Note: the PDK is modified. The flow below ran on ASAP7 with modified .lib files, in which the cells' delays, pin capacitances and power were randomly rescaled. The results are therefore not those of the original ASAP7. The other PDK files (.lef, .gds, wire RC) are unchanged.

## config.mk

```make
export PLATFORM = asap7
export DESIGN_NAME = seq_pattern_tx_flat
export DESIGN_NICKNAME = d
export VERILOG_FILES = /design/src/rtl/seq_pattern_tx_if.sv /design/src/rtl/seq_pattern_tx.sv /design/src/flat_wrapper.sv
export SDC_FILE = /design/constraint.sdc
export NUM_CORES = 1
export LEC_CHECK = 0
export BUFFER_PORTS_ARGS = -buffer_cell BUFx4_ASAP7_75t_R
export CORE_MARGIN = 1.2
export CORE_UTILIZATION = 35
export CORNER = TC
export CTS_BUF_LIST = BUFx4_ASAP7_75t_R
export CTS_CLUSTER_DIAMETER = 10
export CTS_CLUSTER_SIZE = 16
export DETAILED_ROUTE_END_ITERATION = 12
export SYNTH_ARGS = -nofsm -noshare
export SYNTH_HDL_FRONTEND = slang
export SYNTH_SLANG_ARGS = --single-unit
export TC_NLDM_LIB_FILES = /design/modified/asap7sc7p5t_AO_RVT_TT_nldm_211120.lib /design/modified/asap7sc7p5t_INVBUF_RVT_TT_nldm_220122.lib /design/modified/asap7sc7p5t_OA_RVT_TT_nldm_211120.lib /design/modified/asap7sc7p5t_SIMPLE_RVT_TT_nldm_211120.lib /design/modified/asap7sc7p5t_SEQ_RVT_TT_nldm_220123.lib
```

## constraint.sdc

```tcl
# times in ps, capacitances in fF
create_clock -name clk -period 354 [get_ports clk]
set_clock_uncertainty 20 [all_clocks]
set_input_delay 53.1 -clock clk [delete_from_list [all_inputs] [get_ports clk]]
set_output_delay 53.1 -clock clk [all_outputs]
set_load 5 [all_outputs]
```

## src/rtl/seq_pattern_tx_if.sv

```systemverilog
// rtl/seq_pattern_tx_if.sv - load port and serial output bundle of seq_pattern_tx
interface seq_pattern_tx_if #(
  parameter int PAT_W = 3,
  parameter int REP_W = 4
);
  logic             pat_valid;
  logic             pat_ready;
  logic [PAT_W-1:0] pat_data;
  logic [REP_W-1:0] pat_reps;
  logic             tx_bit;
  logic             tx_valid;
  logic             done;

  modport master (
    output pat_valid, pat_data, pat_reps,
    input  pat_ready, tx_bit, tx_valid, done
  );

  modport slave (
    input  pat_valid, pat_data, pat_reps,
    output pat_ready, tx_bit, tx_valid, done
  );
endinterface

```

## src/rtl/seq_pattern_tx.sv

```systemverilog
// rtl/seq_pattern_tx.sv - serial bit-pattern transmitter, MSB first, with repeats and gaps
module seq_pattern_tx #(
  parameter int PAT_W      = 3,
  parameter int REP_W      = 4,
  parameter int GAP_CYCLES = 1
) (
  input  logic           clk,
  input  logic           areset_n,
  seq_pattern_tx_if.slave bus
);

  localparam int CW       = $clog2(PAT_W) + 1;
  localparam int GW       = $clog2(GAP_CYCLES) + 1;
  localparam int GAP_LAST = (GAP_CYCLES > 0) ? GAP_CYCLES - 1 : 0;

  typedef enum logic [1:0] {
    IDLE  = 2'd0,
    SHIFT = 2'd1,
    GAP   = 2'd2
  } state_t;

  state_t           state;
  logic [PAT_W-1:0] sh;        // sh[PAT_W-1] is the bit currently on tx_bit
  logic [PAT_W-1:0] pat_q;     // latched copy used to reload each repetition
  logic [CW-1:0]    bit_cnt;   // index of the bit currently on tx_bit
  logic [REP_W-1:0] reps_left;
  logic [GW-1:0]    gap_cnt;
  logic [PAT_W-1:0] sh_next;

  // Rotate rather than shift so the expression stays valid for PAT_W=1;
  // the wrapped-in bit is never transmitted because a reload follows.
  assign sh_next = (sh << 1) | (sh >> (PAT_W - 1));

  // Ready is a pure decode of the state register
  assign bus.pat_ready = (state == IDLE);

  // Transmit sequencer: owns state, counters and all registered outputs
  always_ff @(posedge clk or negedge areset_n) begin
    if (!areset_n) begin
      state        <= IDLE;
      sh           <= '0;
      pat_q        <= '0;
      bit_cnt      <= '0;
      reps_left    <= '0;
      gap_cnt      <= '0;
      bus.tx_bit   <= 1'b0;
      bus.tx_valid <= 1'b0;
      bus.done     <= 1'b0;
    end else begin
      bus.done <= 1'b0;
      case (state)
        IDLE: begin
          bus.tx_bit   <= 1'b0;
          bus.tx_valid <= 1'b0;
          if (bus.pat_valid) begin
            sh           <= bus.pat_data;
            pat_q        <= bus.pat_data;
            reps_left    <= (bus.pat_reps == '0) ? REP_W'(1) : bus.pat_reps;
            bit_cnt      <= '0;
            bus.tx_bit   <= bus.pat_data[PAT_W-1];
            bus.tx_valid <= 1'b1;
            state        <= SHIFT;
          end
        end

        SHIFT: begin
          if (bit_cnt == CW'(PAT_W - 1)) begin
            // Last bit of this repetition is on the line now
            reps_left <= reps_left - REP_W'(1);
            bit_cnt   <= '0;
            if (reps_left == REP_W'(1)) begin
              bus.tx_bit   <= 1'b0;
              bus.tx_valid <= 1'b0;
              bus.done     <= 1'b1;
              state        <= IDLE;
            end else if (GAP_CYCLES > 0) begin
              bus.tx_bit   <= 1'b0;
              bus.tx_valid <= 1'b0;
              gap_cnt      <= '0;
              state        <= GAP;
            end else begin
              sh           <= pat_q;
              bus.tx_bit   <= pat_q[PAT_W-1];
              bus.tx_valid <= 1'b1;
            end
          end else begin
            sh           <= sh_next;
            bus.tx_bit   <= sh_next[PAT_W-1];
            bus.tx_valid <= 1'b1;
            bit_cnt      <= bit_cnt + CW'(1);
          end
        end

        GAP: begin
          bus.tx_bit   <= 1'b0;
          bus.tx_valid <= 1'b0;
          if (gap_cnt == GW'(GAP_LAST)) begin
            sh           <= pat_q;
            bit_cnt      <= '0;
            bus.tx_bit   <= pat_q[PAT_W-1];
            bus.tx_valid <= 1'b1;
            state        <= SHIFT;
          end else begin
            gap_cnt <= gap_cnt + GW'(1);
          end
        end

        default: begin
          bus.tx_bit   <= 1'b0;
          bus.tx_valid <= 1'b0;
          state        <= IDLE;
        end
      endcase
    end
  end

endmodule

```

## src/flat_wrapper.sv

```systemverilog
// flat-port wrapper written by rule: the top's interface ports become plain ports
module seq_pattern_tx_flat 
#(
  parameter int PAT_W      = 3,
  parameter int REP_W      = 4,
  parameter int GAP_CYCLES = 1
)
  (clk, areset_n, bus_pat_valid, bus_pat_data, bus_pat_reps, bus_pat_ready, bus_tx_bit, bus_tx_valid, bus_done);
  seq_pattern_tx_if #(.PAT_W(PAT_W), .REP_W(REP_W)) bus_i ();
  input  logic clk;
  input  logic areset_n;
  input wire logic [$bits(bus_i.pat_valid)-1:0] bus_pat_valid;
  input wire logic [$bits(bus_i.pat_data)-1:0] bus_pat_data;
  input wire logic [$bits(bus_i.pat_reps)-1:0] bus_pat_reps;
  output wire logic [$bits(bus_i.pat_ready)-1:0] bus_pat_ready;
  output wire logic [$bits(bus_i.tx_bit)-1:0] bus_tx_bit;
  output wire logic [$bits(bus_i.tx_valid)-1:0] bus_tx_valid;
  output wire logic [$bits(bus_i.done)-1:0] bus_done;
  assign bus_i.pat_valid = bus_pat_valid;
  assign bus_i.pat_data = bus_pat_data;
  assign bus_i.pat_reps = bus_pat_reps;
  assign bus_pat_ready = bus_i.pat_ready;
  assign bus_tx_bit = bus_i.tx_bit;
  assign bus_tx_valid = bus_i.tx_valid;
  assign bus_done = bus_i.done;
  seq_pattern_tx #(.PAT_W(PAT_W), .REP_W(REP_W), .GAP_CYCLES(GAP_CYCLES)) u_core (.clk(clk), .areset_n(areset_n), .bus(bus_i));
endmodule
```

## asap7_excerpts/config.mk

```make
# Some lines of asap7/config.mk
# A value set with ?= is a default, which the design's own settings replace.
export DONT_USE_CELLS          = *x1p*_ASAP7* *xp*_ASAP7*
export DONT_USE_CELLS          += SDF* ICG*
export MIN_ROUTING_LAYER       ?= M2
export MIN_CLK_ROUTING_LAYER   ?= M4
export MAX_ROUTING_LAYER       ?= M7
```

## asap7_excerpts/tech.lef

```lef
# Some lines of asap7/lef/asap7_tech_1x_201209.lef
LAYER M1
  TYPE ROUTING ;
  DIRECTION VERTICAL ;
  PITCH 0.036 ;
  WIDTH 0.018 ;
END M1
LAYER M2
  TYPE ROUTING ;
  DIRECTION HORIZONTAL ;
  WIDTH 0.018 ;
  PITCH 0.045 0.036 ;
END M2
LAYER M3
  TYPE ROUTING ;
  DIRECTION VERTICAL ;
  PITCH 0.036 ;
  WIDTH 0.018 ;
END M3
LAYER M4
  TYPE ROUTING ;
  DIRECTION HORIZONTAL ;
  PITCH 0.048 ;
  WIDTH 0.024 ;
END M4
LAYER M5
  TYPE ROUTING ;
  DIRECTION VERTICAL ;
  PITCH 0.048 ;
  WIDTH 0.024 ;
END M5
LAYER M6
  TYPE ROUTING ;
  DIRECTION HORIZONTAL ;
  PITCH 0.064 ;
  WIDTH 0.032 ;
END M6
LAYER M7
  TYPE ROUTING ;
  DIRECTION VERTICAL ;
  PITCH 0.064 ;
  WIDTH 0.032 ;
  TYPE ROUTING ;
  DIRECTION VERTICAL ;
END M7
# Some lines of asap7/lef/asap7sc7p5t_28_R_1x_220121a.lef
SITE asap7sc7p5t
  CLASS CORE ;
  SIZE 0.054 BY 0.270 ;
END asap7sc7p5t
```

## asap7_excerpts/setRC.tcl

```tcl
# Some lines of asap7/setRC.tcl
# kohm/um and fF/um, for estimates until the routed wires are extracted.
set_layer_rc -layer M2 -resistance 4.62311E-02 -capacitance 1.84542E-01
set_layer_rc -layer M3 -resistance 3.63251E-02 -capacitance 1.53955E-01
set_layer_rc -layer M4 -resistance 2.03083E-02 -capacitance 1.89434E-01
set_layer_rc -layer M5 -resistance 1.93005E-02 -capacitance 1.71593E-01
set_layer_rc -layer M6 -resistance 1.18619E-02 -capacitance 1.76146E-01
set_layer_rc -layer M7 -resistance 1.25311E-02 -capacitance 1.47030E-01
set_wire_rc -signal -resistance 3.23151E-02 -capacitance 1.73323E-01
set_wire_rc -clock -resistance 5.13971E-02 -capacitance 1.44549E-01
```

## asap7_excerpts/modified/cells.lib

```liberty
/* Modified .lib (not the original ASAP7 values) */
/* Excerpt of the modified library that the flow read. It holds, for a selection of cell families,
   the type with the most total area after synthesis of run 1. It also covers part of the worst
   setup path after synthesis of run 1. Delay tables are given for some arcs of that path, cut to
   the rows and columns near its slews and loads. Further tables are examples, with their first few
   index points only. All files have the units and conditions of the first. Other cells, attributes
   and tables are omitted. */
/* /design/modified/asap7sc7p5t_AO_RVT_TT_nldm_211120.lib (modified) */
library (asap7sc7p5t_AO_RVT_TT_nldm_211120) {
  delay_model : table_lookup;
  capacitive_load_unit (1,ff);
  leakage_power_unit : "1pW";
  time_unit : "1ps";
  voltage_unit : "1V";
  input_threshold_pct_fall : 50;
  input_threshold_pct_rise : 50;
  nom_voltage : 0.7;
  output_threshold_pct_fall : 50;
  output_threshold_pct_rise : 50;
  slew_lower_threshold_pct_fall : 10;
  slew_lower_threshold_pct_rise : 10;
  slew_upper_threshold_pct_fall : 90;
  slew_upper_threshold_pct_rise : 90;
  lu_table_template (delay_template_7x7_x1) {
    variable_1 : input_net_transition;
    variable_2 : total_output_net_capacitance;
  }
  power_lut_template (power_template_7x7_x1) {
    variable_1 : input_transition_time;
    variable_2 : total_output_net_capacitance;
  }
  cell (AO21x1_ASAP7_75t_R) {
    area : 0.08748;
    leakage_power () {
      value : 94.6397;
    }
    pin (Y) {
      direction : output;
      function : "(A1 * A2) + (B)";
      timing () {
        related_pin : "A1";
        timing_sense : positive_unate;
        timing_type : combinational;
        cell_rise (delay_template_7x7_x1) {
          index_1 ("5, 10");
          index_2 ("0.72, 1.44, 2.88");
          values ( \
            "12.7897, 15.2999, 19.8614", \
            "13.6395, 16.1486, 20.7058" \
          );
        }
      }
      internal_power () {
        related_pin : "B";
        when : "(!A1 * !A2)";
        rise_power (power_template_7x7_x1) {
          index_1 ("5, 10");
          index_2 ("0.72, 1.44, 2.88");
          values ( \
            "0.0768147, 0.0798958, 0.0824182", \
            "0.0736531, 0.0765601, 0.0791753" \
          );
        }
      }
    }
    pin (A1) {
      direction : input;
      capacitance : 0.711712;
    }
    pin (A2) {
      direction : input;
      capacitance : 0.729626;
    }
    pin (B) {
      direction : input;
      capacitance : 0.730543;
    }
  }
}
/* /design/modified/asap7sc7p5t_INVBUF_RVT_TT_nldm_220122.lib (modified) */
library (asap7sc7p5t_INVBUF_RVT_TT_nldm_211120) {
  lu_table_template (delay_template_7x7_x1) {
    variable_1 : input_net_transition;
    variable_2 : total_output_net_capacitance;
  }
  cell (BUFx2_ASAP7_75t_R) {
    area : 0.0729;
    pin (Y) {
      direction : output;
      function : "A";
      timing () {
        related_pin : "A";
        timing_sense : positive_unate;
        timing_type : combinational;
        cell_rise (delay_template_7x7_x1) {
          index_1 ("40, 80");
          index_2 ("2.88, 5.76, 11.52");
          values ( \
            "16.4512, 19.6751, 25.7988", \
            "20.3986, 23.646, 29.8025" \
          );
        }
      }
    }
    pin (A) {
      direction : input;
      capacitance : 0.780047;
    }
  }
  cell (BUFx6f_ASAP7_75t_R) {
    area : 0.1458;
    leakage_power () {
      value : 519.775;
    }
    pin (Y) {
      direction : output;
      function : "A";
    }
    pin (A) {
      direction : input;
      capacitance : 1.75619;
    }
  }
  cell (INVx1_ASAP7_75t_R) {
    area : 0.04374;
    leakage_power () {
      value : 73.1571;
    }
    pin (Y) {
      direction : output;
      function : "!A";
      timing () {
        related_pin : "A";
        timing_sense : negative_unate;
        timing_type : combinational;
        cell_rise (delay_template_7x7_x1) {
          index_1 ("5, 10");
          index_2 ("0.72, 1.44, 2.88");
          values ( \
            "5.31851, 7.57776, 11.9931", \
            "6.69851, 8.94424, 13.3309" \
          );
        }
      }
    }
    pin (A) {
      direction : input;
      capacitance : 0.898896;
    }
  }
}
/* /design/modified/asap7sc7p5t_OA_RVT_TT_nldm_211120.lib (modified) */
library (asap7sc7p5t_OA_RVT_TT_nldm_211120) {
  lu_table_template (delay_template_7x7_x1) {
    variable_1 : input_net_transition;
    variable_2 : total_output_net_capacitance;
  }
  cell (OA211x2_ASAP7_75t_R) {
    area : 0.11664;
    leakage_power () {
      value : 137.848;
    }
    pin (Y) {
      direction : output;
      function : "(A1 * B * C) + (A2 * B * C)";
      timing () {
        related_pin : "A1";
        timing_sense : positive_unate;
        timing_type : combinational;
        cell_rise (delay_template_7x7_x1) {
          index_1 ("5, 10, 20");
          index_2 ("1.44, 2.88, 5.76");
          values ( \
            "17.453, 20.2305, 24.8679", \
            "18.3877, 21.1688, 25.8007", \
            "20.4411, 23.2121, 27.8303" \
          );
        }
      }
    }
    pin (A1) {
      direction : input;
      capacitance : 0.712614;
    }
    pin (A2) {
      direction : input;
      capacitance : 0.754686;
    }
    pin (B) {
      direction : input;
      capacitance : 0.574966;
    }
    pin (C) {
      direction : input;
      capacitance : 0.590503;
    }
  }
}
/* /design/modified/asap7sc7p5t_SIMPLE_RVT_TT_nldm_211120.lib (modified) */
library (asap7sc7p5t_SIMPLE_RVT_TT_nldm_211120) {
  lu_table_template (delay_template_7x7_x1) {
    variable_1 : input_net_transition;
    variable_2 : total_output_net_capacitance;
  }
  power_lut_template (power_template_7x7_x1) {
    variable_1 : input_transition_time;
    variable_2 : total_output_net_capacitance;
  }
  cell (AND2x2_ASAP7_75t_R) {
    area : 0.08748;
    leakage_power () {
      value : 151.284;
    }
    pin (Y) {
      direction : output;
      function : "(A * B)";
      timing () {
        related_pin : "A";
        timing_sense : positive_unate;
        timing_type : combinational;
        cell_rise (delay_template_7x7_x1) {
          index_1 ("10, 20, 40");
          index_2 ("2.88, 5.76, 11.52");
          values ( \
            "16.8719, 21.2261, 29.3232", \
            "18.4761, 22.8192, 30.9229", \
            "21.1622, 25.5706, 33.6991" \
          );
        }
      }
    }
    pin (A) {
      direction : input;
      capacitance : 0.705656;
    }
    pin (B) {
      direction : input;
      capacitance : 0.76843;
    }
  }
  cell (NAND2x1_ASAP7_75t_R) {
    area : 0.08748;
    leakage_power () {
      value : 78.4625;
    }
    pin (Y) {
      direction : output;
      function : "(!A) + (!B)";
      timing () {
        related_pin : "A";
        timing_sense : negative_unate;
        timing_type : combinational;
        cell_rise (delay_template_7x7_x1) {
          index_1 ("5, 10, 20");
          index_2 ("0.72, 1.44, 2.88");
          values ( \
            "7.99037, 10.2728, 14.7246", \
            "9.31123, 11.6686, 16.1055", \
            "12.128, 14.441, 18.9328" \
          );
        }
      }
    }
    pin (A) {
      direction : input;
      capacitance : 1.38626;
    }
    pin (B) {
      direction : input;
      capacitance : 1.38646;
    }
  }
  cell (NOR2x1_ASAP7_75t_R) {
    area : 0.08748;
    leakage_power () {
      value : 64.009;
    }
    pin (Y) {
      direction : output;
      function : "(!A * !B)";
      timing () {
        related_pin : "A";
        timing_sense : negative_unate;
        timing_type : combinational;
        cell_rise (delay_template_7x7_x1) {
          index_1 ("5, 10");
          index_2 ("0.72, 1.44");
          values ( \
            "6.83716, 8.90402", \
            "7.94484, 10.028" \
          );
        }
      }
      internal_power () {
        related_pin : "B";
        rise_power (power_template_7x7_x1) {
          index_1 ("5, 10, 20");
          index_2 ("0.72, 1.44");
          values ( \
            "0.161938, 0.165111", \
            "0.156803, 0.161687", \
            "0.153278, 0.15588" \
          );
        }
      }
    }
    pin (A) {
      direction : input;
      capacitance : 1.16158;
    }
    pin (B) {
      direction : input;
      capacitance : 1.17993;
    }
  }
  cell (OR3x1_ASAP7_75t_R) {
    area : 0.08748;
    leakage_power () {
      value : 90.8836;
    }
    pin (Y) {
      direction : output;
      function : "(A) + (B) + (C)";
      timing () {
        related_pin : "A";
        timing_sense : positive_unate;
        timing_type : combinational;
        cell_rise (delay_template_7x7_x1) {
          index_1 ("5, 10");
          index_2 ("0.72, 1.44");
          values ( \
            "6.65235, 8.1825", \
            "7.4902, 9.01745" \
          );
        }
      }
    }
    pin (A) {
      direction : input;
      capacitance : 0.834028;
    }
    pin (B) {
      direction : input;
      capacitance : 0.779817;
    }
    pin (C) {
      direction : input;
      capacitance : 0.780221;
    }
  }
  cell (TIEHIx1_ASAP7_75t_R) {
    area : 0.04374;
    leakage_power () {
      value : 0.876833;
    }
    pin (H) {
      direction : output;
      function : "1";
    }
  }
}
/* /design/modified/asap7sc7p5t_SEQ_RVT_TT_nldm_220123.lib (modified) */
library (asap7sc7p5t_SEQ_RVT_TT_nldm_220123) {
  lu_table_template (delay_template_7x7) {
    variable_1 : input_net_transition;
    variable_2 : total_output_net_capacitance;
  }
  power_lut_template (passive_power_template_7x1) {
    variable_1 : input_transition_time;
  }
  cell (DFFASRHQNx1_ASAP7_75t_R) {
    area : 0.37908;
    leakage_power () {
      value : 227.958;
    }
    pin (QN) {
      direction : output;
      function : "IQN";
      timing () {
        related_pin : "CLK";
        timing_sense : non_unate;
        timing_type : rising_edge;
        cell_rise (delay_template_7x7) {
          index_1 ("5, 10, 20");
          index_2 ("2.88, 5.76, 11.52, 23.04");
          values ( \
            "42.251, 51.4207, 67.2015, 97.1042", \
            "43.3748, 52.545, 68.3261, 98.228", \
            "45.561, 54.7281, 70.5224, 100.323" \
          );
        }
      }
    }
    pin (CLK) {
      direction : input;
      capacitance : 0.523076;
      internal_power () {
        when : "(!D * !RESETN * !SETN * !QN)";
        rise_power (passive_power_template_7x1) {
          index_1 ("5, 10, 20");
          values ( \
            "0.19225, 0.190158, 0.186644" \
          );
        }
      }
    }
    pin (D) {
      direction : input;
      capacitance : 0.634697;
    }
    pin (RESETN) {
      direction : input;
      capacitance : 0.835963;
    }
    pin (SETN) {
      direction : input;
      capacitance : 1.21978;
    }
    ff (IQN,IQNN) {
      clear : "!SETN";
      clocked_on : "CLK";
      next_state : "!D";
      preset : "!RESETN";
    }
  }
}
```

(results with the modified .lib)
After elaboration in Yosys (flattened, before gate mapping)
Cells that the tools add are included.
Word-level totals
  logic and storage cells: 65
  output and inout port bits: 4
  register bits: 19
  bits of input ports: 10
Operators by class
  multiplexer cells: 32
  $add $sub $neg: 3
  bitwise gates (word level): 1
  reductions and logical operators: 11
  eq/ne operators: 9
Operator list (number)
  $mux 3: 6
  $pmux 3 s3: 2
  $mux 1: 12
  $mux 4: 3
  $reduce_and 3->1: 4
  $mux 2: 4
  $ne 2x2->1 const B: 4
  $pmux 4 s2: 1
  $pmux 1 s3: 2
  $pmux 2 s3: 1
  $eq 4x1->1 const B: 1
  $logic_not 4->1: 1
  $reduce_and 4->1: 1
  $reduce_bool 2->1: 2
  $sub 4x1->4 const B: 1
  $add 3x1->3 const B: 1
  $eq 3x2->1 const B: 1
  $or 3x1->3: 1
  $reduce_bool 3->1: 1
  $eq 2x1->1 const B: 1
  $eq 2x2->1 const B: 1
  $logic_not 2->1: 1
  $ne 2x1->1 const B: 1
  $pmux 1 s2: 1
  2 further kinds: 2

Depth between registers and ports, before layout
Gate-level depths: netlist of run 1.
  depth after elaboration: 4
  gate-level depth with buffers: 6
  mapped depth without buffers: 4

Worst setup path before layout of run 1
OpenSTA, ideal clock, no wires.
  path type: register to output
  from: reg u_core.state[0]
  to: out bus_pat_ready
  required time: 280.9 ps
  cell stages (with the launch flop): 3
  data arrival time: 106.3 ps
  path slack: 174.6 ps
  path through: DFFASRHQNx1 BUFx2 AND2x2
Between the ends
  cells in the longest elaborated chain, start to end: 1
Ends and longest elaborated chain
  start, declared: RTL line seq_pattern_tx.sv:22  | state_t state;
  start signal, assigned: RTL line seq_pattern_tx.sv:40  | state <= IDLE;
  start signal, assigned: RTL line seq_pattern_tx.sv:62  | state <= SHIFT;
  start signal, assigned: RTL line seq_pattern_tx.sv:75  | state <= IDLE;
  $logic_not 2->1: RTL line seq_pattern_tx.sv:35  | assign bus.pat_ready = (state == IDLE);
  end, declared: RTL line flat_wrapper.sv:15  | output wire logic [$bits(bus_i.pat_ready)-1:0] bus_pat_ready;
Every way passes these cells.

Final worst setup path of run 1
Ends and elaborated chain as after synthesis.

Use of the excerpt's cells after synthesis of run 1
Cells by type
  DFFASRHQNx1: number 18, area 6.823 um^2
  AO21x1: number 15, area 1.312 um^2
  NOR2x1: number 10, area 0.875 um^2
  AND2x2: number 9, area 0.787 um^2
  OA211x2: number 5, area 0.583 um^2
  INVx1: number 13, area 0.569 um^2
  OR3x1: number 5, area 0.437 um^2
  BUFx6f: number 2, area 0.292 um^2
  NAND2x1: number 2, area 0.175 um^2
  BUFx2: number 1, area 0.073 um^2
  TIEHIx1: number 1, area 0.044 um^2
  other types (20): number 43, area 4.782 um^2
  all cells: number 124, area 16.752 um^2

Cell delays on the worst setup path before layout of run 1
OpenSTA, ideal clock, no wires.
Start of the path
  path type: register to output
  launch clock arrival: 0.0 ps
Arc by arc
  DFFASRHQNx1: pins CLK->QN, edge in and out rise->rise, slew at the input 0.0 ps, output load 8.37 fF, arc delay 57.4 ps, output arrival 57.4 ps
  BUFx2: pins A->Y, edge in and out rise->rise, slew at the input 55.0 ps, output load 9.92 fF, arc delay 25.6 ps, output arrival 83.0 ps
  AND2x2: pins A->Y, edge in and out rise->rise, slew at the input 25.1 ps, output load 5.60 fF, arc delay 23.3 ps, output arrival 106.3 ps
At the end point
  data arrival time: 106.3 ps
  required time: 280.9 ps
  path slack: 174.6 ps

(results with the modified .lib)
==> results of run 1 <==
[power by group]
| part | switching [uW] | total (uW) | internal, uW |
|---|---|---|---|
| sequential | 44.3 | 115 | 70.2 |
| combinational | 124 | 218 | 93.5 |
| clock | 19.7 | 37.5 | 17.7 |
[path summary, 6_finish.rpt]
path,startpoint,endpoint,slack [ps],depth (start not counted)
hold / removal,areset_n,u_core.bit_cnt[1],7,1
max in group asynchronous,areset_n,u_core.pat_q[1],295,1
min in group clk,bus_pat_data[0],u_core.pat_q[0],25,2
setup reg to reg,u_core.state[0],u_core.sh[2],132,4
setup / recovery,u_core.state[0],bus_pat_ready,121,2
hold reg to reg,u_core.reps_left[3],u_core.reps_left[3],29,1
[stage by stage]
step           total power, uW  instances
6_report                   370        203
5_1_grt                    387        203
4_1_cts                    372        203
3_5_place_dp               334        200
3_3_place_gp               330        200
2_1_floorplan              307        141
[synth_stat cells, types with 2 or more instances]
master | instances | area (um^2)
DFFASRHQNx1_ASAP7_75t_R | 18 | 6.82
AO21x1_ASAP7_75t_R | 15 | 1.31
INVx1_ASAP7_75t_R | 13 | 0.569
NOR2x1_ASAP7_75t_R | 10 | 0.875
AND2x2_ASAP7_75t_R | 9 | 0.787
AND3x1_ASAP7_75t_R | 9 | 0.787
AO32x1_ASAP7_75t_R | 8 | 0.933
OA211x2_ASAP7_75t_R | 5 | 0.583
OR3x1_ASAP7_75t_R | 5 | 0.437
OAI21x1_ASAP7_75t_R | 4 | 0.467
AOI21x1_ASAP7_75t_R | 3 | 0.350
INVx2_ASAP7_75t_R | 3 | 0.175
BUFx6f_ASAP7_75t_R | 2 | 0.292
NAND2x1_ASAP7_75t_R | 2 | 0.175
OA31x2_ASAP7_75t_R | 2 | 0.437
[final cells by class]
class / instances / area share [%]
Multi-Input combinational cell: 82 / 41.6
Sequential cell: 18 / 33.9
Tap cell: 50 / 7.25
Timing Repair Buffer: 14 / 7.03
Inverter: 18 / 4.71
Tie cell: 18 / 3.92
Clock buffer: 3 / 1.52
[per-layer routing]
metal  global-route usage (%)  share of wire [%]  vias up
M1                          -                  -      478
M2                       10.7                 39      701
M3                       9.53                 50       62
M4                       1.21                6.9       12
M5                       1.65                3.5        0
M6                          0                  0        0
M7                          0                  0        -
[state kept, by name, summed over array words and instances, names as in the netlist]
signal,cells
u_core.state,2
u_core.pat_q,3
u_core.bus.tx_bit,1
u_core.sh,3
u_core.bit_cnt,3
u_core.reps_left,4
u_core.bus.done,1
u_core.bus.tx_valid,1
[critical path: cells and delay by family (launching register included)]
family | cells | cell delay [ps]
buffers and inverters | 1 | 16
flip-flops | 1 | 84
AND/OR/NAND/NOR | 1 | 31
[kinds of logic (layout without fill, tap and decap cells)]
kind of cell           count (synthesis)  after routing  synth area share, %
buffers and inverters                 23             35                 9.05
AO/OA/AOI/OAI                         41             41                 27.7
other                                  1             18                0.261
AND/OR/NAND/NOR                       41             41                 22.3
flip-flops                            18             18                 40.7
==> run_results.csv, run 1 <==
group,metric,value,unit
outcome,status,"complete, no violations",
clock_tree,cts_tree,"done",
routing,avg_wl_per_cell,1.57,um
finish,sequential_cell_area,6.82,um^2
die,rows,25,
sta,timing.slew.headroom,62.3,%
finish,area_growth_from_synthesis_to_final_layout,20.0,%
routing,drc_errors,0,
setup_path,critical_path_peak_fanout,15,
place,place_hpwl,247,um
routing,dr.pass1.iters,2,
setup_path,crit_required,281,ps
clock_tree,post-cts-setup-buffers,0,
place,placement.io_buffers,13,
die,chipWidth,9.32,um
pwr,pleak,0.0125,uW
sta,fin_hold_ws,6.61,ps
sta,finalWorstSetupSlack,121,ps
routing,drt_wl_total,318,um
routing,vias,1253,
pwr,power.density_cell_area,18400,nW/um^2
synth,async_reset_ff_share,100,%
clock_tree,clkSlewWorstSetupHoldPaths,12,ps
clock_tree,insertion_delay,27,ps
synth,netlist-cell-type-count,31,
synth,syn_area_per_cell,0.135,um^2
die,boundaryPins,14,
sta,final_count_of_pins_violating_max_slew,0,
synth,synth_seq_cells,18,
finish,drive_above_1_share,28.8,%
clock_tree,number_of_buffers_on_the_longest_clock_path,2,
sta,finalCritPeriodShare,65.8,%
clock_tree,post_cts_hold_buffer_count,0,
routing,detailroute.wirelength.m4,22,um
routing,drtIter0Drc,56,
global_routing,globalRouteOverflowTotal,0,
die,core_region_area,46.3,um^2
setup_path,setup.worst_path.start_class,"flip-flop",
sta,setup_viol,0,
synth,synth_sequential_area_ratio,40.7,%
clock_tree,clock_sinks,18,
routing,routed_length_on_m3,158,um
clock_tree,h-tree-depth,1,
global_routing,grt_pass1_wl,544,um
synth,synth_flop_cell,"DFFASRHQNx1_ASAP7_75t_R",
global_routing,grt_usage,4.76,%
pwr,vdd_ir_drop_max,3.17,mV
sta,max_slew.worst_pin.slew,121,ps
sta,maximum_clock_frequency,4290,MHz
finish,diodes,0,
die,die_area,86.8,um^2
sta,final_period_minus_worst_setup_slack,233,ps
global_routing,vias_in_the_first_global_route,1199,
setup_path,worst-endpoint-arrival,160,ps
die,die_y,9.32,um
setup_path,critical_path.slowest_cell,"DFFASRHQNx1_ASAP7_75t_R",
clock_tree,clock_tree.root_cell,"BUFx4_ASAP7_75t_R",
job,max_cap_violations,0,
routing,ant_nets,0,
synth,mappedNetlistArea,16.8,um^2
setup_path,path_class,"reg2out",
place,pre_cts_ws,134,ps
clock_tree,cts_inserted_buffers,3,
sta,final_hold_viol_count,0,
place,gp_congestion,0.476,
finish,finalInstanceArea,20.1,um^2
synth,synthCells,124,
sta,grt_setup_unrepaired,"no",
finish,post-route-util,43.4,%
sta,totalNegativeSetupSlack,0,ps
min_path,timing.hold.worst.class,"in2async",
finish,area_of_combinational_cells_with_multiple_inputs,8.37,um^2
synth,synth-warning-count,1,
setup_path,cp_cell_sequence,"AND2x2, BUFx4",
routing,m2_length,124,um
routing,vias_per_cell,6.17,
global_routing,largest_net_degree_at_the_start_of_global_routing,25,
finish,mostFrequentLayoutCells,"18 x DFFASRHQNx1_ASAP7_75t_R, 18 x TIEHIx1_ASAP7_75t_R, 16 x BUFx4_ASAP7_75t_R, 15 x AO21x1_ASAP7_75t_R, 13 x INVx1_ASAP7_75t_R",
finish,n_fill_cell,259,
place,detailed_place.area,19.8,um^2
setup_path,critical_path.max_stage_delay,84,ps
clock_tree,ctsResizeCount,0,
setup_path,worstSetupEndpointType,"primary output",
die,start_util,36.2,%
finish,nNetsFinal,165,
No activity file was read; power rests on OpenSTA's default activity.
==> run 2: changes to the inputs <==
--- a/config.mk
+++ b/config.mk
@@ -5,6 +5,7 @@
 export SDC_FILE = /design/constraint.sdc
 export NUM_CORES = 1
 export LEC_CHECK = 0
+export ABC_AREA = 1
 export BUFFER_PORTS_ARGS = -buffer_cell BUFx4_ASAP7_75t_R
 export CORE_MARGIN = 1.2
 export CORE_UTILIZATION = 35
==> constraint.sdc (replaced) <==
# times in ps, capacitances in fF
create_clock -name clk -period 195 [get_ports clk]
set_clock_uncertainty 20 [all_clocks]
set_input_delay 29.25 -clock clk [delete_from_list [all_inputs] [get_ports clk]]
set_output_delay 29.25 -clock clk [all_outputs]
set_load 5 [all_outputs]
(results with the modified .lib)
==> run 2 against run 1 <==
  * Count of clock-buffer cells in the layout unchanged
  * Cell count down 0.99%
  * Critical path type is now reg2reg
  * Routed wire length down 15%
  * Power up 110%
  * Register-to-register slack worse by 110 ps
  * Via count down 20%
  * First-iteration DRC count down 80%
  * Sequential power up 65%
  * Critical path depth up 3
  * Die area down 2.5%
  * Flip-flop and latch count unchanged
==> run_results.csv, run 2 <==
group,metric,value,unit
outcome,status,"complete, no violations",
min_path,timing.hold.worst.class,"in2reg",
synth,synth_seq_cells,18,
clock_tree,cts_inserted_buffers,3,
sta,finalCritPeriodShare,90.1,%
pwr,vdd_ir_drop_max,6.87,mV
synth,netlist-cell-type-count,26,
routing,routed_length_on_m3,138,um
routing,drt_wl_total,271,um
finish,n_fill_cell,239,
global_routing,grt_pass1_wl,466,um
synth,synthCells,114,
global_routing,vias_in_the_first_global_route,1021,
sta,max_slew.worst_pin.slew,56.5,ps
sta,setup_viol,0,
die,die_area,84.6,um^2
clock_tree,cts_tree,"done",
setup_path,worst-endpoint-arrival,171,ps
synth,post_synth_main_area_contributors,"DFFASRHQNx1_ASAP7_75t_R 42%, NOR2x1_ASAP7_75t_R 5.9%, OAI21x1_ASAP7_75t_R 5.0%",
synth,async_reset_ff_share,100,%
synth,post_synth_most_frequent_cells,"18 x DFFASRHQNx1_ASAP7_75t_R, 17 x INVx1_ASAP7_75t_R, 11 x NOR2x1_ASAP7_75t_R",
clock_tree,h-tree-depth,1,
pwr,totalPowerFinal,774,uW
finish,area_growth_from_synthesis_to_final_layout,25.3,%
place,placement.io_buffers,13,
die,boundaryPins,14,
pwr,power.density_cell_area,38200,nW/um^2
clock_tree,clock_sinks,18,
setup_path,setup.worst_path.start_class,"flip-flop",
routing,vias,1001,
job,max_cap_violations,0,
setup_path,path_class,"reg2reg",
synth,syn_area_per_cell,0.142,um^2
sta,final_period_minus_worst_setup_slack,176,ps
setup_path,crit_required,191,ps
global_routing,grt_usage,4.31,%
finish,nNetsFinal,165,
finish,largest_register_ff_count,4,
sta,maximum_clock_frequency,5690,MHz
die,die_y,9.20,um
place,place_hpwl,219,um
setup_path,worstSetupEndpointType,"flip-flop",
routing,drtIter0Drc,11,
clock_tree,insertion_delay,27,ps
synth,synth_top_area_share,42.2,%
synth,synth_flop_cell,"DFFASRHQNx1_ASAP7_75t_R",
routing,vias_per_cell,4.98,
synth,mappedNetlistArea,16.2,um^2
clock_tree,post-cts-setup-buffers,0,
global_routing,largest_net_degree_at_the_start_of_global_routing,19,
finish,register_containing_the_most_flip_flops_in_the_final_layout,"u_core.reps_left",
sta,grt_setup_unrepaired,"no",
finish,drive_above_1_share,32.0,%
sta,final_hold_viol_count,0,
synth,synth_top_area_cell,"DFFASRHQNx1_ASAP7_75t_R",
setup_path,critical_path_peak_fanout,10,
sta,timing.slew.headroom,82.3,%
sta,final_count_of_pins_violating_max_slew,0,
finish,mostFrequentLayoutCells,"18 x DFFASRHQNx1_ASAP7_75t_R, 18 x TIEHIx1_ASAP7_75t_R, 17 x INVx1_ASAP7_75t_R, 16 x BUFx4_ASAP7_75t_R, 11 x NOR2x1_ASAP7_75t_R",
die,start_util,37.0,%
routing,ant_nets,0,
synth,synth_sequential_area_ratio,42.2,%
clock_tree,clock_tree.root_cell,"BUFx4_ASAP7_75t_R",
clock_tree,clkSlewWorstSetupHoldPaths,12,ps
routing,m2_length,111,um
die,core_region_area,43.7,um^2
clock_tree,number_of_buffers_on_the_longest_clock_path,2,
place,gp_congestion,0.478,
pwr,pleak,0.0126,uW
finish,diodes,0,
synth,yosys.cell_count.top_type,"DFFASRHQNx1_ASAP7_75t_R",
sta,totalNegativeSetupSlack,0,ps
routing,dr.pass1.iters,2,
routing,avg_wl_per_cell,1.35,um
die,rows,24,
finish,post-route-util,46.4,%
global_routing,globalRouteOverflowTotal,0,
routing,detailroute.wirelength.m4,12,um
synth,synth-warning-count,1,
die,chipWidth,9.20,um
routing,drc_errors,0,
-- run 2: cell types whose count changed in the layout (fill, tap and decap cells not counted), sizes merged, moves of 6 or more --
cell	delta
AO32	-8
AND2	-8
AO21	-9
BUF	+8
NOR2	+6
-- run 2: kinds of logic after synthesis --
| group | count (synthesis) | synth area share (%) |
|---|---|---|
| AND/OR/NAND/NOR | 43 | 27.5 |
| AO/OA/AOI/OAI | 25 | 16.5 |
| flip-flops | 18 | 42.2 |
| other | 1 | 0.270 |
| XOR/XNOR | 5 | 4.95 |
| buffers and inverters | 22 | 8.65 |
-- run 2: layout make-up --
| cell class | instances | area, um^2 | area share, % |
|---|---|---|---|
| tie | 18 | 0.787 | 3.88 |
| clock buffer | 3 | 0.306 | 1.51 |
| multi-input combinational | 73 | 7.92 | 39.0 |
| sequential | 18 | 6.82 | 33.6 |
| tap | 48 | 1.40 | 6.90 |
| inverter | 19 | 0.977 | 4.82 |
| timing repair buffer | 22 | 2.07 | 10.2 |
-- run 2: worst paths after layout --
check,startpoint,to,slack (ps),cells past startpoint
max reg2reg,u_core.bit_cnt[0],u_core.sh[2],19,5
min in group asynchronous,areset_n,u_core.bit_cnt[2],6,3
min,bus_pat_data[0],u_core.pat_q[0],0.5,2
min reg2reg,u_core.reps_left[3],u_core.reps_left[3],23,2
max in group asynchronous,areset_n,u_core.pat_q[0],138,3
max,u_core.bit_cnt[0],u_core.sh[2],19,5
-- run 2: worst max-delay path, stage by stage (launching register included) --
cell and delay, ps:
DFFASRHQNx1_ASAP7_75t_R 49, INVx1_ASAP7_75t_R 14, OR3x2_ASAP7_75t_R 26, NOR2x2_ASAP7_75t_R 24, OA21x2_ASAP7_75t_R 20, OR2x2_ASAP7_75t_R 9
-- run 2: what timing repair did --
item | CTS | global route
endpoints found under the hold margin | 18 | 1
hold buffers | 2 | 1
gates resized for setup | 0 | 0
-- run 2: power by group --
| part | internal (uW) | total (uW) | switching [uW] |
|---|---|---|---|
| sequential | 131 | 190 | 59.1 |
| combinational | 214 | 515 | 301 |
| clock | 32.2 | 69.0 | 36.7 |
| total | 377 | 774 | 396 |
-- run 2: stage by stage --
step | std cells | hold WS [ps] | worst slack, ps | instance area [um^2]
5_1_grt | 201 | 0.273 | 14.2 | 20.3
6_report | 201 | 0.529 | 19.3 | 20.3
3_5_place_dp | 195 | 12.7 | 20.3 | 19.8
2_1_floorplan | 131 | -4.51 | 17.6 | 16.9
4_1_cts | 200 | 0.223 | 20.3 | 20.2
3_3_place_gp | 195 | 12.9 | 23.1 | 19.8
-- run 2: per-layer routing --
layer	share of wire [%]	track usage [%]	vias to the layer above
M1	-	-	426
M6	0	0	0
M5	3.3	1.62	0
M2	41	9.27	534
M3	51	8.67	28
M4	4.4	1.32	13
M7	0	0	-
==> run 3: changes to the inputs <==
--- a/config.mk
+++ b/config.mk
@@ -5,7 +5,6 @@
 export SDC_FILE = /design/constraint.sdc
 export NUM_CORES = 1
 export LEC_CHECK = 0
-export ABC_AREA = 1
 export BUFFER_PORTS_ARGS = -buffer_cell BUFx4_ASAP7_75t_R
 export CORE_MARGIN = 1.2
 export CORE_UTILIZATION = 35
(results with the modified .lib)
==> run 3 against run 2 <==
  * Setup slack got worse by 8.3 ps
  * Routed wire length up 17%
  * Fmax fell by 4.5%
  * Critical endpoint is now bus_pat_ready
  * Largest cell class unchanged
  * Sequential share of layout area is 0.69 points lower
==> run_results.csv, run 3 (synthesis results as in run 1) <==
group,metric,value,unit
clock_tree,clkSlewWorstSetupHoldPaths,13,ps
die,chipWidth,9.32,um
finish,nNetsFinal,171,
clock_tree,number_of_buffers_on_the_longest_clock_path,2,
setup_path,path_class,"reg2out",
clock_tree,clock_sinks,18,
global_routing,largest_net_degree_at_the_start_of_global_routing,25,
die,core_region_area,46.3,um^2
pwr,cellInternalPower,346,uW
routing,vias,1251,
pwr,fraction_of_power_consumed_by_combinational_cells,64.2,%
routing,drt_wl_total,318,um
sta,grt_setup_unrepaired,"no",
sta,totalNegativeSetupSlack,0,ps
global_routing,grt_pass1_wl,546,um
place,placement.io_buffers,13,
die,rows,25,
min_path,worstHoldEndpoint,"u_core.pat_q[1]",
sta,final_period_minus_worst_setup_slack,184,ps
setup_path,setup.worst_path.start_class,"flip-flop",
global_routing,grt_usage,4.83,%
global_routing,globalRouteOverflowTotal,0,
routing,drtIter0Drc,43,
setup_path,worstSetupEndpointType,"primary output",
min_path,hp-start,"bus_pat_data[1]",
sta,setup_viol,0,
finish,drive_above_1_share,31.3,%
sta,final_hold_viol_count,0,
finish,mostFrequentLayoutCells,"18 x DFFASRHQNx1_ASAP7_75t_R, 18 x TIEHIx1_ASAP7_75t_R, 16 x BUFx4_ASAP7_75t_R, 15 x AO21x1_ASAP7_75t_R, 14 x INVx1_ASAP7_75t_R",
routing,avg_wl_per_cell,1.51,um
setup_path,critical_path_peak_fanout,14,
clock_tree,clock_tree.root_cell,"BUFx4_ASAP7_75t_R",
finish,area_growth_from_synthesis_to_final_layout,23.6,%
min_path,min_path_cells,2,
sta,timing.slew.headroom,85.4,%
outcome,status,"complete, no violations",
die,start_util,36.2,%
sta,final_count_of_pins_violating_max_slew,0,
finish,largest_register_ff_count,4,
setup_path,r2r_cells,4,
setup_path,crit_required,146,ps
routing,dr.pass1.iters,3,
pwr,net-switching-power,351,uW
clock_tree,cts_tree,"done",
global_routing,vias_in_the_first_global_route,1235,
setup_path,crit-reg2reg-capture,"u_core.reps_left[1]",
clock_tree,cts_inserted_buffers,3,
die,die_area,86.8,um^2
pwr,vdd_ir_drop_max,6.56,mV
clock_tree,ctsResizeCount,0,
place,gp_congestion,0.476,
setup_path,ff2ff_setup_slack,16,ps
sta,finalCritPeriodShare,94.4,%
sta,maximum_clock_frequency,5430,MHz
min_path,timing.hold.worst.class,"in2reg",
die,die_y,9.32,um
pwr,power.sequential.fraction,25.4,%
clock_tree,h-tree-depth,1,
setup_path,worst-endpoint-arrival,135,ps
routing,vias_per_cell,5.96,
place,place_hpwl,240,um
routing,drc_errors,0,
job,max_cap_violations,0,
pwr,switching_share,50.4,%
pwr,power.density_cell_area,33700,nW/um^2
sta,max_slew.worst_pin.slew,46.8,ps
pwr,pleak,0.0136,uW
setup_path,reg2reg_from,"u_core.state[0]",
clock_tree,post-cts-setup-buffers,0,
pwr,pwr-share-clk,10.4,%
finish,diodes,0,
finish,register_containing_the_most_flip_flops_in_the_final_layout,"u_core.reps_left",
routing,ant_nets,0,
die,boundaryPins,14,
finish,post-route-util,44.7,%
clock_tree,insertion_delay,28,ps
run 3: layout make-up:
type / count / area, um^2
clock buffers: 3 / 0.306
clock inverters: 1 / 0.0437
fillers: 255 / 25.6
inverters: 18 / 0.948
multi-input cells: 82 / 8.37
flip-flops and latches: 18 / 6.82
well taps: 50 / 1.46
tie cells: 18 / 0.787
repair buffers: 20 / 1.97
run 3: worst max-delay path by stage:
stage | startpoint | depth (start not counted) | to | slack (ps)
floorplan | u_core.state[0] | 4 | u_core.sh[2] | 28
global placement | u_core.state[0] | 4 | u_core.reps_left[1] | 22
detailed placement | u_core.state[0] | 4 | u_core.reps_left[1] | 20
CTS | u_core.state[0] | 3 | bus_pat_ready | 11
global route | u_core.state[0] | 3 | bus_pat_ready | 7
finish | u_core.state[0] | 3 | bus_pat_ready | 11
run 3: stage by stage:
stage               total power (uW)  cell area, um^2  std cells  setup slack, ps  hold slack, ps
floorplan                        558             17.5        141             27.8           -4.51
global placement                 621             20.2        204             22.2            12.9
detailed placement               626             20.2        204             20.2            12.7
CTS                              700             20.7        210             10.8           0.915
global route                     728             20.7        210             7.25           0.635
finish                           698             20.7        210             11.0           0.856
run 3: routing by layer:
layer  global-route usage (%)  wire, um  vias up
M2                       10.7       123      689
M7                          0         0        -
M5                       1.80        12        0
M1                          -         -      491
M4                       1.17        21       13
M6                          0         0        0
M3                       9.85       161       58
run 3: repair_timing:
action | CTS | global route
setup endpoints to repair | 0 | 0
hold buffers | 2 | 0
hold endpoints to repair | 18 | 0
run 3: critical path, cell delays in order, from the launching register on:
cell and delay (ps):
DFFASRHQNx1_ASAP7_75t_R 50, BUFx3_ASAP7_75t_R 21, AND2x2_ASAP7_75t_R 19, BUFx4_ASAP7_75t_R 16
run 3: power groups by stage:
stage | sequential, uW | combinational, uW | clock, uW
final | 177 | 448 | 72.3
after global routing | 182 | 470 | 76.8
after CTS | 178 | 449 | 73.5
after detailed placement | 179 | 447 | 0
after global placement | 178 | 443 | 0
after floorplan | 191 | 367 | 0
